<file path="src/rtl/fetch_stage_pkg.sv">
// Shared fetch-side definitions: widths, reset PC, bubble word,
// fetch FSM states and the IF/ID bundle.
package fetch_stage_pkg;
   localparam int          XLEN      = 32;
   localparam int          ADDR_W    = 10;
   localparam logic [31:0] RESET_PC  = 32'h0000_0000;
   localparam logic [31:0] NOP_INSTR = 32'h0000_0013;

   typedef enum logic [1:0] {
      BOOT  = 2'd0,
      RUN   = 2'd1,
      FAULT = 2'd2
   } fetch_state_t;

   typedef struct packed {
      logic [XLEN-1:0] pc;
      logic [XLEN-1:0] pc4;
      logic [XLEN-1:0] instr;
      logic            valid;
   } if_id_t;
endpackage

</file>
<file path="src/rtl/fetch_stage_if_id_reg.sv">
// IF/ID pipeline register: load captures, flush injects a bubble,
// neither holds (stall).
module if_id_reg
   import fetch_stage_pkg::*;
#(
   parameter logic [31:0] NOP = NOP_INSTR
) (
   input  logic   clk,
   input  logic   rst,
   input  logic   load,
   input  logic   flush,
   input  if_id_t d,
   output if_id_t q
);
   always_ff @(posedge clk) begin
      if (rst) begin
         q.pc    <= '0;
         q.pc4   <= 32'd4;
         q.instr <= NOP;
         q.valid <= 1'b0;
      end else if (flush) begin
         q.instr <= NOP;
         q.valid <= 1'b0;
      end else if (load) begin
         q <= d;
      end
   end
endmodule

</file>
<file path="src/rtl/fetch_stage.sv">
// Instruction fetch: PC, next-PC select, fetch FSM and fault
// detection in front of a combinational instruction ROM.
module fetch_stage
   import fetch_stage_pkg::*;
#(
   parameter int          ADDR_W    = fetch_stage_pkg::ADDR_W,
   parameter logic [31:0] RESET_PC  = fetch_stage_pkg::RESET_PC,
   parameter logic [31:0] NOP_INSTR = fetch_stage_pkg::NOP_INSTR
) (
   input  logic              CLK,
   input  logic              RST,
   input  logic              stall_i,
   input  logic              redirect_i,
   input  logic [31:0]       redirect_pc_i,
   output logic [ADDR_W-1:0] rom_addr_o,
   input  logic [31:0]       rom_data_i,
   output logic [31:0]       if_pc_o,
   output logic [31:0]       if_pc4_o,
   output logic [31:0]       if_instr_o,
   output logic              if_valid_o,
   output logic              fault_o
);
   fetch_state_t state, state_n;
   logic [31:0]  pc, pc_n, pc_inc;
   logic         load, flush;
   logic         pc_bad, tgt_bad;
   if_id_t       d, q;

   function automatic logic bad_addr(input logic [31:0] a);
      return (a[1:0] != 2'b00) || (a[31:ADDR_W+2] != '0);
   endfunction

   assign pc_inc  = pc + 32'd4;
   assign pc_bad  = bad_addr(pc);
   assign tgt_bad = bad_addr(redirect_pc_i);

   always_ff @(posedge CLK) begin
      if (RST) begin
         state <= BOOT;
         pc    <= RESET_PC;
      end else begin
         state <= state_n;
         pc    <= pc_n;
      end
   end

   always_comb begin
      state_n = state;
      pc_n    = pc;
      load    = 1'b0;
      flush   = 1'b0;
      unique case (state)
         BOOT: begin
            state_n = RUN;
            if (redirect_i) begin
               if (tgt_bad) state_n = FAULT;
               else         pc_n    = redirect_pc_i;
            end
         end
         RUN: begin
            if (redirect_i) begin
               flush = 1'b1;
               if (tgt_bad) state_n = FAULT;
               else         pc_n    = redirect_pc_i;
            end else if (pc_bad) begin
               // catches sequential run-off past the last ROM word
               flush   = 1'b1;
               state_n = FAULT;
            end else if (!stall_i) begin
               load = 1'b1;
               pc_n = pc_inc;
            end
         end
         FAULT: flush = 1'b1;
         default: begin
            flush   = 1'b1;
            state_n = FAULT;
         end
      endcase
   end

   assign d.pc    = pc;
   assign d.pc4   = pc_inc;
   assign d.instr = rom_data_i;
   assign d.valid = 1'b1;

   if_id_reg #(.NOP(NOP_INSTR)) u_if_id (
      .clk   (CLK),
      .rst   (RST),
      .load  (load),
      .flush (flush),
      .d     (d),
      .q     (q)
   );

   assign rom_addr_o = pc[ADDR_W+1:2];
   assign if_pc_o    = q.pc;
   assign if_pc4_o   = q.pc4;
   assign if_instr_o = q.instr;
   assign if_valid_o = q.valid;
   assign fault_o    = (state == FAULT);
endmodule

</file>
<file path="config.mk">
export PLATFORM = asap7
export DESIGN_NAME = fetch_stage
export DESIGN_NICKNAME = d
export VERILOG_FILES = /design/src/rtl/fetch_stage_pkg.sv /design/src/rtl/fetch_stage_if_id_reg.sv /design/src/rtl/fetch_stage.sv
export SDC_FILE = /design/constraint.sdc
export NUM_CORES = 1
export LEC_CHECK = 0
export BUFFER_PORTS_ARGS = -buffer_cell BUFx2_ASAP7_75t_R
export CORE_MARGIN = 1
export CORE_UTILIZATION = 40
export CORNER = TC
export CTS_CLUSTER_SIZE = 20
export DETAILED_ROUTE_END_ITERATION = 8
export PLACE_DENSITY = 0.68
export SLEW_MARGIN = 25
export SYNTH_ARGS = -nofsm -noshare
export SYNTH_HDL_FRONTEND = slang
export SYNTH_HIERARCHICAL = 1
export SYNTH_MINIMUM_KEEP_SIZE = 0
export SYNTH_SLANG_ARGS = --single-unit
</file>
<file path="constraint.sdc">
# times in ps, capacitances in fF
create_clock -name CLK -period 430 [get_ports CLK]
set_input_delay 64.5 -clock CLK [delete_from_list [all_inputs] [get_ports CLK]]
set_output_delay 64.5 -clock CLK [all_outputs]
set_load 3 [all_outputs]
</file>
# Yosys cells after proc, flatten, opt, wreduce, memory -nomap -nowiden
# Cells that the tools add are included.
# op_classes
add_sub_neg	1
eq_ne	7
mux	19
bitwise	2
reduce_logical	12
# op_table
op	count
$mux 32	5
$pmux 32 s2	1
$reduce_bool 20->1	2
$add 32x3->32 const B	1
$ne 3x3->1 const B	4
$mux 2	5
$mux 1	6
$pmux 2 s3	1
$reduce_bool 2->1	3
$reduce_and 4->1	1
$reduce_and 3->1	1
$eq 2x1->1 const B	1
$eq 2x2->1 const B	1
$logic_not 2->1	1
$logic_or 1x1->1	2
$ne 2x2->1 const B	1
$not 1->1	2
$pmux 1 s2	1
$reduce_and 2->1	1
$reduce_or 2->1	1
# totals
reg_bits	131
input_bits	68
out_inout_bits	108
word_cells	47

# Depth between registers and ports, before layout
# Gate-level depths: netlist (run 1).
# depth
ltp_word	7
depth_mapped	10
depth_no_buf	8

# Hierarchy
# Netlist (run 1), hierarchy kept.
# by_module_without_submodules
mod	instances	cells_per_inst	area_each_um2	seq_area_each_um2
if_id_reg	1	435	56.162	28.285
fetch_stage	1	269	31.391	9.914

# Worst setup path after synthesis (run 1)
# OpenSTA, ideal clock, no wires.
# synth_path
path_kind	register -> register
startpoint	reg pc[2]
endpoint	reg, netlist name u_if_id/q[61]
setup_time_ps	6.8
arrival_ps	366.4
required_ps	423.2
setup_slack_ps	56.8
stages_incl_launch_ff	10
path_buffers	2
synth_period_minus_slack_ps	373.2
cell_sequence	DFFHQNx1 > OR5x1 > OR4x1 > BUFx3 > OR3x1 > BUFx3 > OR3x1 > AND2x2 > OR3x1 > OA211x2
# synth_between
elab_chain_cells	1
# synth_lines
item	line_no	rtl
start: declaration	fetch_stage.sv:24	logic [31:0] pc, pc_n, pc_inc;
start signal: assignment	fetch_stage.sv:43	pc <= pc_n;
$add 32x3->32	fetch_stage.sv:33	assign pc_inc = pc + 32'd4;
named net pc_inc[28]	fetch_stage.sv:24	
# The timed path passes the listed nets, and every way through them passes these cells.
# A chain may end at the register's enable or synchronous reset.

# Final worst setup path (run 1)
# layout_path
startpoint	reg pc[15]
endpoint	reg, netlist name u_if_id/q[67]
# layout_between
elab_cells_between_ends	10
cone_classes	mux: 6; bitwise: 1; reduce/logical: 3
# layout_lines
item	line_no	rtl
$reduce_bool 20->1	fetch_stage.sv:30	return (a[1:0] != 2'b00) || (a[31:ADDR_W+2] != '0);
$logic_or 1x1->1	fetch_stage.sv:30	
$mux 1	fetch_stage.sv:65	end else if (pc_bad) begin
$mux 1	fetch_stage.sv:61	if (redirect_i) begin
$mux 1	fetch_stage.sv:52	unique case (state)
named net load	fetch_stage.sv:25	logic load, flush;
$reduce_and 2->1 (no source line)	-	
# The timed path passes the listed nets, and every way through them passes these cells.

==> results of run 1 <==
## report_power, final
part           internal (mW)  leakage, nW  switching (mW)  total (mW)
combinational         0.0169         75.2          0.0224      0.0394
clock                  0.240         7.78           0.146       0.387
sequential             0.365         28.6         0.00127       0.366
## cells by family after synthesis
logic type / share of synthesized area
compound gates: 0.196
flops: 0.436
buf+inv: 0.126
xor+xnor: 0.0226
simple gates: 0.218
other cells: 0.000500
## area by class of cell
cell class	instances	area share
clock buffers	25	0.0467
clock inverters	6	0.00413
inverters	136	0.0564
multi-input cells	374	0.361
flip-flops and latches	131	0.361
well taps	108	0.0297
tie cells	1	0.000413
repair buffers	194	0.141
## critical path: cells and delay by family, from the launching register on
family                 cells  cell delay, ps
and+or+nand+nor            4             160
buffers and inverters      2              92
DFF                        1              78
AOI/OAI and AO/OA          1              35
## registers in the layout (all words and copies together) (netlist names)
register	flops
u_if_id/q	97
state	2
pc	32
## metrics by stage
stage,power (mW),setup WS [ps]
floorplan,0.404,56.8
global route,0.809,34.5
global placement,0.417,59.9
detailed placement,0.417,56.3
CTS,0.796,50.4
finish,0.793,51.7
## how the worst max path moves through the flow
stage	slack, ps	depth (start not counted)	to	from
after floorplan	57	9	u_if_id/q[61]$_SDFFE_PP0P_	pc[2]$_SDFFE_PP0P_
after global placement	60	7	u_if_id/q[63]$_SDFFE_PP0P_	pc[5]$_SDFFE_PP0P_
after detailed placement	56	7	u_if_id/q[67]$_SDFFE_PP0P_	pc[15]$_SDFFE_PP0P_
after CTS	50	7	u_if_id/q[67]$_SDFFE_PP0P_	pc[15]$_SDFFE_PP0P_
after global routing	34	7	u_if_id/q[67]$_SDFFE_PP0P_	pc[15]$_SDFFE_PP0P_
final	52	7	u_if_id/q[67]$_SDFFE_PP0P_	pc[15]$_SDFFE_PP0P_
## synth_stat cells, drive strengths merged
cell type and number:
OR5 2, NAND3 1, BUF 62, AO221 1, AND5 2, DFFHQN 131, TIEHI 1, AND4 10
NOR2 34, NOR3 1, NAND2 38, AND2 15, AOI22 1, AOI221 2, AOI21 3, OR4 11
AO32 9, AO21 18, INV 136, OR3 83, OR2 12, XNOR2 11, OAI21 7, OA211 99
XOR2 1, OA21 7, AND3 3, OAI22 3
## per-layer routing
layer	vias up	GRT usage
M1	2639	-
M2	3358	0.193
M3	382	0.142
M4	83	0.0335
M5	0	0.0252
M6	0	0
M7	-	0
==> impl_metrics.tcl, run 1 <==
set metrics [dict create \
    status "finished, final reports clean" \
    r2r_cells 7 \
    min_path_cells 2 \
    regToRegStartpoint "pc[15]$_SDFFE_PP0P_" \
    cts.sinks 131 \
    avgSynthCellArea_um2 0.124 \
    cts_tree "built" \
    grt_use_total 0.0799 \
    crit_path_max_incr_delay_ps 78 \
    routedWlPerCell_um 1.90 \
    htreeDepth 4 \
    slew_headroom 0.526 \
    finalCriticalPeriod_ps 378 \
    fin_area_um2 106 \
    route.m4.wl_um 193 \
    dr_wl_m3_um 803 \
    maxUsedRoutingLayer "M5" \
    grt_pass1_vias 6040 \
    p_per_area_mw_per_mm2 7480 \
    drc 0 \
    drive_above_1_share 0.423 \
    place_congestion 0.565 \
    ys_seq_area_frac 0.436 \
    final_cell_mix "177 x BUFx2, 135 x INVx1, 131 x DFFHQNx1" \
    grt_max_degree 67 \
    fmax_mhz 2640 \
    worstPathRequired_ps 505 \
    cts.repair_timing.setup_buffer_count 0 \
    path_class "reg -> reg" \
    die_w_um 16.8 \
    synth_area_leaders "DFFHQNx1 44%, OA211x2 13%, OR3x1 8.3%" \
    ir_worst_vdd_uv 2490 \
    cp_max_fo 34 \
    drtAntennaViolNets 0 \
    grt_setup_unrepaired "false" \
    dpl.cell_count 944 \
    final_common_cell "BUFx2" \
    die_h_um 16.8 \
    viasPerCell 6.63 \
    clk_latency_ps 83 \
    io_buffer_count 175 \
    ff2ff_setup_slack_ps 52 \
    hp-start "rom_data_i[13]" \
    skew_ps 5.40 \
    placementRows 54 \
    hp-class "in -> reg" \
    stdcell_count 975 \
    grt_pass1_wl_mm 2.93 \
    m2Wirelength_um 784 \
    syn_area_um2 87.6 \
    end_kind "register" \
    dr.pass1.iters 4 \
    clockBufferDepth 2 \
    crit_path_start_kind "register" \
    cts_made_buffers 17 \
    syn_to_final_growth_pct 21.0 \
    place_area_um2 101 \
    cts_resized 0 \
    via_count 6462 \
    fin_util 0.493 \
    r2r-end "u_if_id/q[67]$_SDFFE_PP0P_" \
    hold_path_end "u_if_id/q[14]$_SDFFE_PP0P_" \
    final-hold-violation-count 0 \
    core_um2 215 \
    final_nets 923 \
    critPathSlowestCell "DFFHQNx1" \
    postSynthCellCount 704 \
    root_buffer "BUFx4" \
    regArea_um2 38.2 \
    nFillCells 1156 \
    num_antenna_cells 0 \
    setup_violations 0 \
    ys_warn_count 33 \
    crit_arrival_ps 453 \
    initial_core_util 0.407 \
    path_clk_slew_ps 15 \
    maxSlewViolCount 0 \
    cts_hold_buffers 0 \
    synth.top_cell.area_share 0.436 \
    dp_hpwl_mm 1.39 \
    fin_hold_ws_ps 13.0 \
    synth_top_area_cell "DFFHQNx1" \
    crit_chain "AND4x1, AND5x1, AND3x1, INVx3, BUFx3, OR3x1, OA211x2" \
    tns_ps 0 \
    die_area_um2 282 \
    worst_pin_slew_ps 152 \
    syn-num-nets 772 \
    gr-total-overflow 0 \
    io_pins 176 \
    first_iter_violations 172 \
    route.final.wire_length_mm 1.85 \
    p_leak_nw 112 \
    multiInputGateArea_um2 38.3 \
    synth_seq_cells 131 \
    ys_types 33 \
    post-route-period-util 0.880 \
    drv_cap 0 \
]
Note: power is estimated with default switching activity, not from simulation.
==> inputs of run 2 (changes only) <==
- CELL_PAD_IN_SITES_DETAIL_PLACEMENT: not set -> 1
- CELL_PAD_IN_SITES_GLOBAL_PLACEMENT: not set -> 2
- CORE_UTILIZATION: 40 -> 34
- PLACE_DENSITY: 0.68 -> 0.86
==> impl_metrics.tcl, run 2 (synthesized netlist as in run 1, its figures left out) <==
set metrics [dict create \
    fin_hold_ws_ps 12.4 \
    crit_path_start_kind "register" \
    ff2ff_setup_slack_ps 38 \
    initial_core_util 0.344 \
    clk_latency_ps 84 \
    grt_max_degree 67 \
    largest_reg_flops 97 \
    cts_made_buffers 17 \
    grt_pass1_vias 6207 \
    dp_hpwl_mm 1.51 \
    io_buffer_count 175 \
    routedWlPerCell_um 2.05 \
    fin_util 0.418 \
    grt_pass1_wl_mm 3.13 \
    drive_above_1_share 0.422 \
    end_kind "register" \
    post-route-period-util 0.913 \
    skew_ps 5.64 \
    core_um2 255 \
    placementRows 59 \
    slew_headroom 0.535 \
    m2Wirelength_um 873 \
    critPathLaunch "pc[5]$_SDFFE_PP0P_" \
    viasPerCell 6.59 \
    regMostFlops "u_if_id/q" \
    drv_cap 0 \
    tns_ps 0 \
    cts_tree "built" \
    p_leak_nw 112 \
    ir_worst_vdd_uv 2690 \
    status "finished, final reports clean" \
    path_clk_slew_ps 15 \
    grt_setup_unrepaired "false" \
    io_pins 176 \
    cts_resized 0 \
    regToRegStartpoint "pc[5]$_SDFFE_PP0P_" \
    dr_wl_m3_um 864 \
    dr.pass1.iters 4 \
    critical_path.endpoint "u_if_id/q[59]$_SDFFE_PP0P_" \
    fin_ws_ps 37.5 \
    cts.repair_timing.setup_buffer_count 0 \
    final_nets 920 \
    maxSlewViolCount 0 \
    die_w_um 18.0 \
    power.total_uw 825 \
    route.m4.wl_um 219 \
    final_common_cell "BUFx2" \
    p_per_area_mw_per_mm2 7750 \
    reg.largest.list "u_if_id/q (97), pc (32), state (2)" \
    root_buffer "BUFx4" \
    grt_use_total 0.0740 \
    die_area_um2 326 \
    via_count 6474 \
    final_cell_mix "179 x BUFx2, 135 x INVx1, 131 x DFFHQNx1" \
    drc 0 \
    cp_max_fo 9 \
    num_antenna_cells 0 \
    worstPathRequired_ps 505 \
    post-place-ws_ps 43.5 \
    worst_pin_slew_ps 149 \
    cts.sinks 131 \
    drtAntennaViolNets 0 \
    min_path_cells 2 \
    route.final.wire_length_mm 2.02 \
    r2r-end "u_if_id/q[59]$_SDFFE_PP0P_" \
    setup_violations 0 \
    first_iter_violations 124 \
    r2r_cells 7 \
    syn_to_final_growth_pct 21.5 \
    fmax_mhz 2550 \
    gr-total-overflow 0 \
    cts_hold_buffers 0 \
    finalCriticalPeriod_ps 392 \
    htreeDepth 4 \
    place_congestion 0.546 \
    crit_arrival_ps 468 \
    path_class "reg -> reg" \
    die_h_um 18.0 \
    final-hold-violation-count 0 \
    hp-class "in -> reg" \
    clockBufferDepth 2 \
]
## run 2: worst min path at each step
stage | from | to | slack (ps)
after detailed placement | pc[31]$_SDFFE_PP0P_ | pc[31]$_SDFFE_PP0P_ | 61
after global placement | pc[31]$_SDFFE_PP0P_ | pc[31]$_SDFFE_PP0P_ | 60
final | rom_data_i[16] | u_if_id/q[17]$_SDFFE_PP0P_ | 12
after floorplan | pc[0]$_SDFFE_PP0P_ | pc[0]$_SDFFE_PP0P_ | 55
after global routing | rom_data_i[16] | u_if_id/q[17]$_SDFFE_PP0P_ | 7
after CTS | rom_data_i[31] | u_if_id/q[32]$_SDFFE_PP0P_ | 11
## run 2: through the flow
stage / instances / area [µm²]
3_5_place_dp: 951 / 100
4_1_cts: 983 / 106
2_1_floorplan: 704 / 87.6
6_report: 983 / 106
5_1_grt: 983 / 106
3_3_place_gp: 951 / 100
## run 2: cell type report
cell class | count | area, µm²
clock buffers | 28 | 5.61
clock inverters | 4 | 0.292
fillers | 1662 | 148
inverters | 136 | 5.98
multi-input cells | 374 | 38.3
flip-flops and latches | 131 | 38.2
well taps | 118 | 3.44
tie cells | 1 | 0.0437
repair buffers | 191 | 14.5
## run 2: layer usage
metal  track usage  share of wire  vias up
M5          0.0197          0.030        0
M3           0.132           0.43      330
M6               0              0        0
M7               0              0        -
M4          0.0369           0.11       80
M1               -              -     2633
M2           0.177           0.43     3431
## run 2: critical path, cell delays in order (launching register included)
cell      delay (ps)
DFFHQNx1          64
OR5x1             58
OR4x1             66
OR3x1             63
OR3x1             43
AND2x2            25
OR3x1             27
OA211x2           35
## run 2: report_power, final
group	total (mW)	switching, mW	leakage (nW)	internal (mW)
Clock	0.419	0.147	8.65	0.272
Combinational	0.0393	0.0227	74.3	0.0165
Sequential	0.366	0.00121	28.6	0.365
==> inputs of run 3 (changes only) <==
- CORE_UTILIZATION: 34 -> 36
- PLACE_DENSITY: 0.86 -> 0.9
- clock period: 430 -> 490 ps (I/O delays scaled with it)
==> impl_metrics.tcl, run 3 (synthesized netlist as in run 1, its figures left out) <==
set metrics [dict create \
    status "finished, final reports clean" \
    io_pins 176 \
    slew_headroom 0.463 \
    cellInternalPower_uw 529 \
    grt_max_degree 67 \
    hp-class "in -> reg" \
    swShare 0.210 \
    cp_max_fo 9 \
    die_w_um 17.6 \
    route.final.wire_length_mm 1.97 \
    initial_core_util 0.366 \
    largest_reg_flops 97 \
    fin_area_um2 104 \
    p_leak_nw 108 \
    ir_worst_vdd_uv 2380 \
    place_area_um2 99.4 \
    final_cell_mix "178 x BUFx2, 135 x INVx1, 131 x DFFHQNx1" \
    drive_above_1_share 0.415 \
    path_class "reg -> reg" \
    place_congestion 0.559 \
    clockBufferDepth 2 \
    critPathLaunch "pc[2]$_SDFFE_PP0P_" \
    via_count 6467 \
    placementRows 57 \
    post-route-period-util 0.846 \
    cts_made_buffers 17 \
    regToRegStartpoint "pc[2]$_SDFFE_PP0P_" \
    drtAntennaViolNets 0 \
    worst_pin_slew_ps 172 \
    root_buffer "BUFx4" \
    dp_hpwl_mm 1.47 \
    io_buffer_count 175 \
    cts_hold_buffers 0 \
    cts_tree "built" \
    htreeDepth 4 \
    r2r_cells 7 \
    grt_pass1_wl_mm 3.07 \
    p_clk_frac 0.469 \
    final_common_cell "BUFx2" \
    multiInputGateArea_um2 38.3 \
    regArea_um2 38.2 \
    core_um2 239 \
    final-hold-violation-count 0 \
    seq_power_share 0.481 \
    viasPerCell 6.68 \
    clk_latency_ps 84 \
    tns_ps 0 \
    crit_path_start_kind "register" \
    ff2ff_setup_slack_ps 75 \
    grt_use_total 0.0771 \
    setup_violations 0 \
    fin_hold_ws_ps 20.1 \
    critical_path.endpoint "u_if_id/q[62]$_SDFFE_PP0P_" \
    fmax_mhz 2410 \
    routedWlPerCell_um 2.04 \
    regMostFlops "u_if_id/q" \
    cts.repair_timing.setup_buffer_count 0 \
    switching_power_uw 140 \
    drc 0 \
    end_kind "register" \
    fin_ws_ps 75.3 \
    dr.pass1.iters 4 \
    r2r-end "u_if_id/q[62]$_SDFFE_PP0P_" \
    p_per_area_mw_per_mm2 6420 \
    skew_ps 6.12 \
    post-place-ws_ps 80.6 \
    syn_to_final_growth_pct 19.1 \
    cts_resized 0 \
    worstPathRequired_ps 565 \
    grt_pass1_vias 6143 \
    die_area_um2 310 \
    combPwrFrac 0.049 \
    crit_arrival_ps 490 \
    nFillCells 1563 \
    path_clk_slew_ps 15 \
    maxSlewViolCount 0 \
    cts.sinks 131 \
    reg.largest.list "u_if_id/q (97), pc (32), state (2)" \
    drv_cap 0 \
    final_nets 912 \
    die_h_um 17.6 \
    first_iter_violations 171 \
    finalCriticalPeriod_ps 415 \
    grt_setup_unrepaired "false" \
    num_antenna_cells 0 \
    fin_util 0.436 \
    gr-total-overflow 0 \
]
==> run 3: area by class of cell <==
class / instances / share of cell area
tap: 114 / 0.0319
clock buffer: 27 / 0.0456
tie: 1 / 0.000419
sequential: 131 / 0.366
inverter: 136 / 0.0573
multi-input combinational: 374 / 0.367
clock inverter: 2 / 0.00140
timing repair buffer: 183 / 0.130
==> run 3: how the worst min path moves through the flow <==
stage                        start                          to  cells past startpoint
6_report             rom_data_i[9]  u_if_id/q[10]$_SDFFE_PP0P_                      2
4_1_cts             rom_data_i[11]  u_if_id/q[12]$_SDFFE_PP0P_                      2
3_3_place_gp   pc[31]$_SDFFE_PP0P_         pc[31]$_SDFFE_PP0P_                      1
5_1_grt              rom_data_i[6]   u_if_id/q[7]$_SDFFE_PP0P_                      2
3_5_place_dp    pc[1]$_SDFFE_PP0P_          pc[1]$_SDFFE_PP0P_                      1
2_1_floorplan   pc[0]$_SDFFE_PP0P_          pc[0]$_SDFFE_PP0P_                      1
==> run 3: routing by layer <==
metal | track usage | routed length (µm)
M2 | 0.184 | 837
M4 | 0.0371 | 214
M3 | 0.139 | 852
M6 | 0 | 0
M7 | 0 | 0
M5 | 0.0209 | 68
==> run 3: per-stage QoR <==
stage	cells	total power, mW
CTS	968	0.674
floorplan	704	0.354
global route	968	0.685
global placement	939	0.365
finish	968	0.670
detailed placement	939	0.365
==> run 3: power by group through the flow <==
stage	logic (mW)	registers [mW]	clock network [mW]
2_1_floorplan	0.0233	0.331	0
3_3_place_gp	0.0331	0.332	0
3_5_place_dp	0.0333	0.332	0
4_1_cts	0.0334	0.322	0.318
5_1_grt	0.0349	0.322	0.329
6_report	0.0331	0.322	0.314
==> run 3: critical path: stages (launching register included) <==
cell and delay, ps:
DFFHQNx1 73, OR5x1 64, OR4x1 69, OR3x1 63
OR3x1 44, XNOR2x1 23, OR3x1 28, OA211x2 36
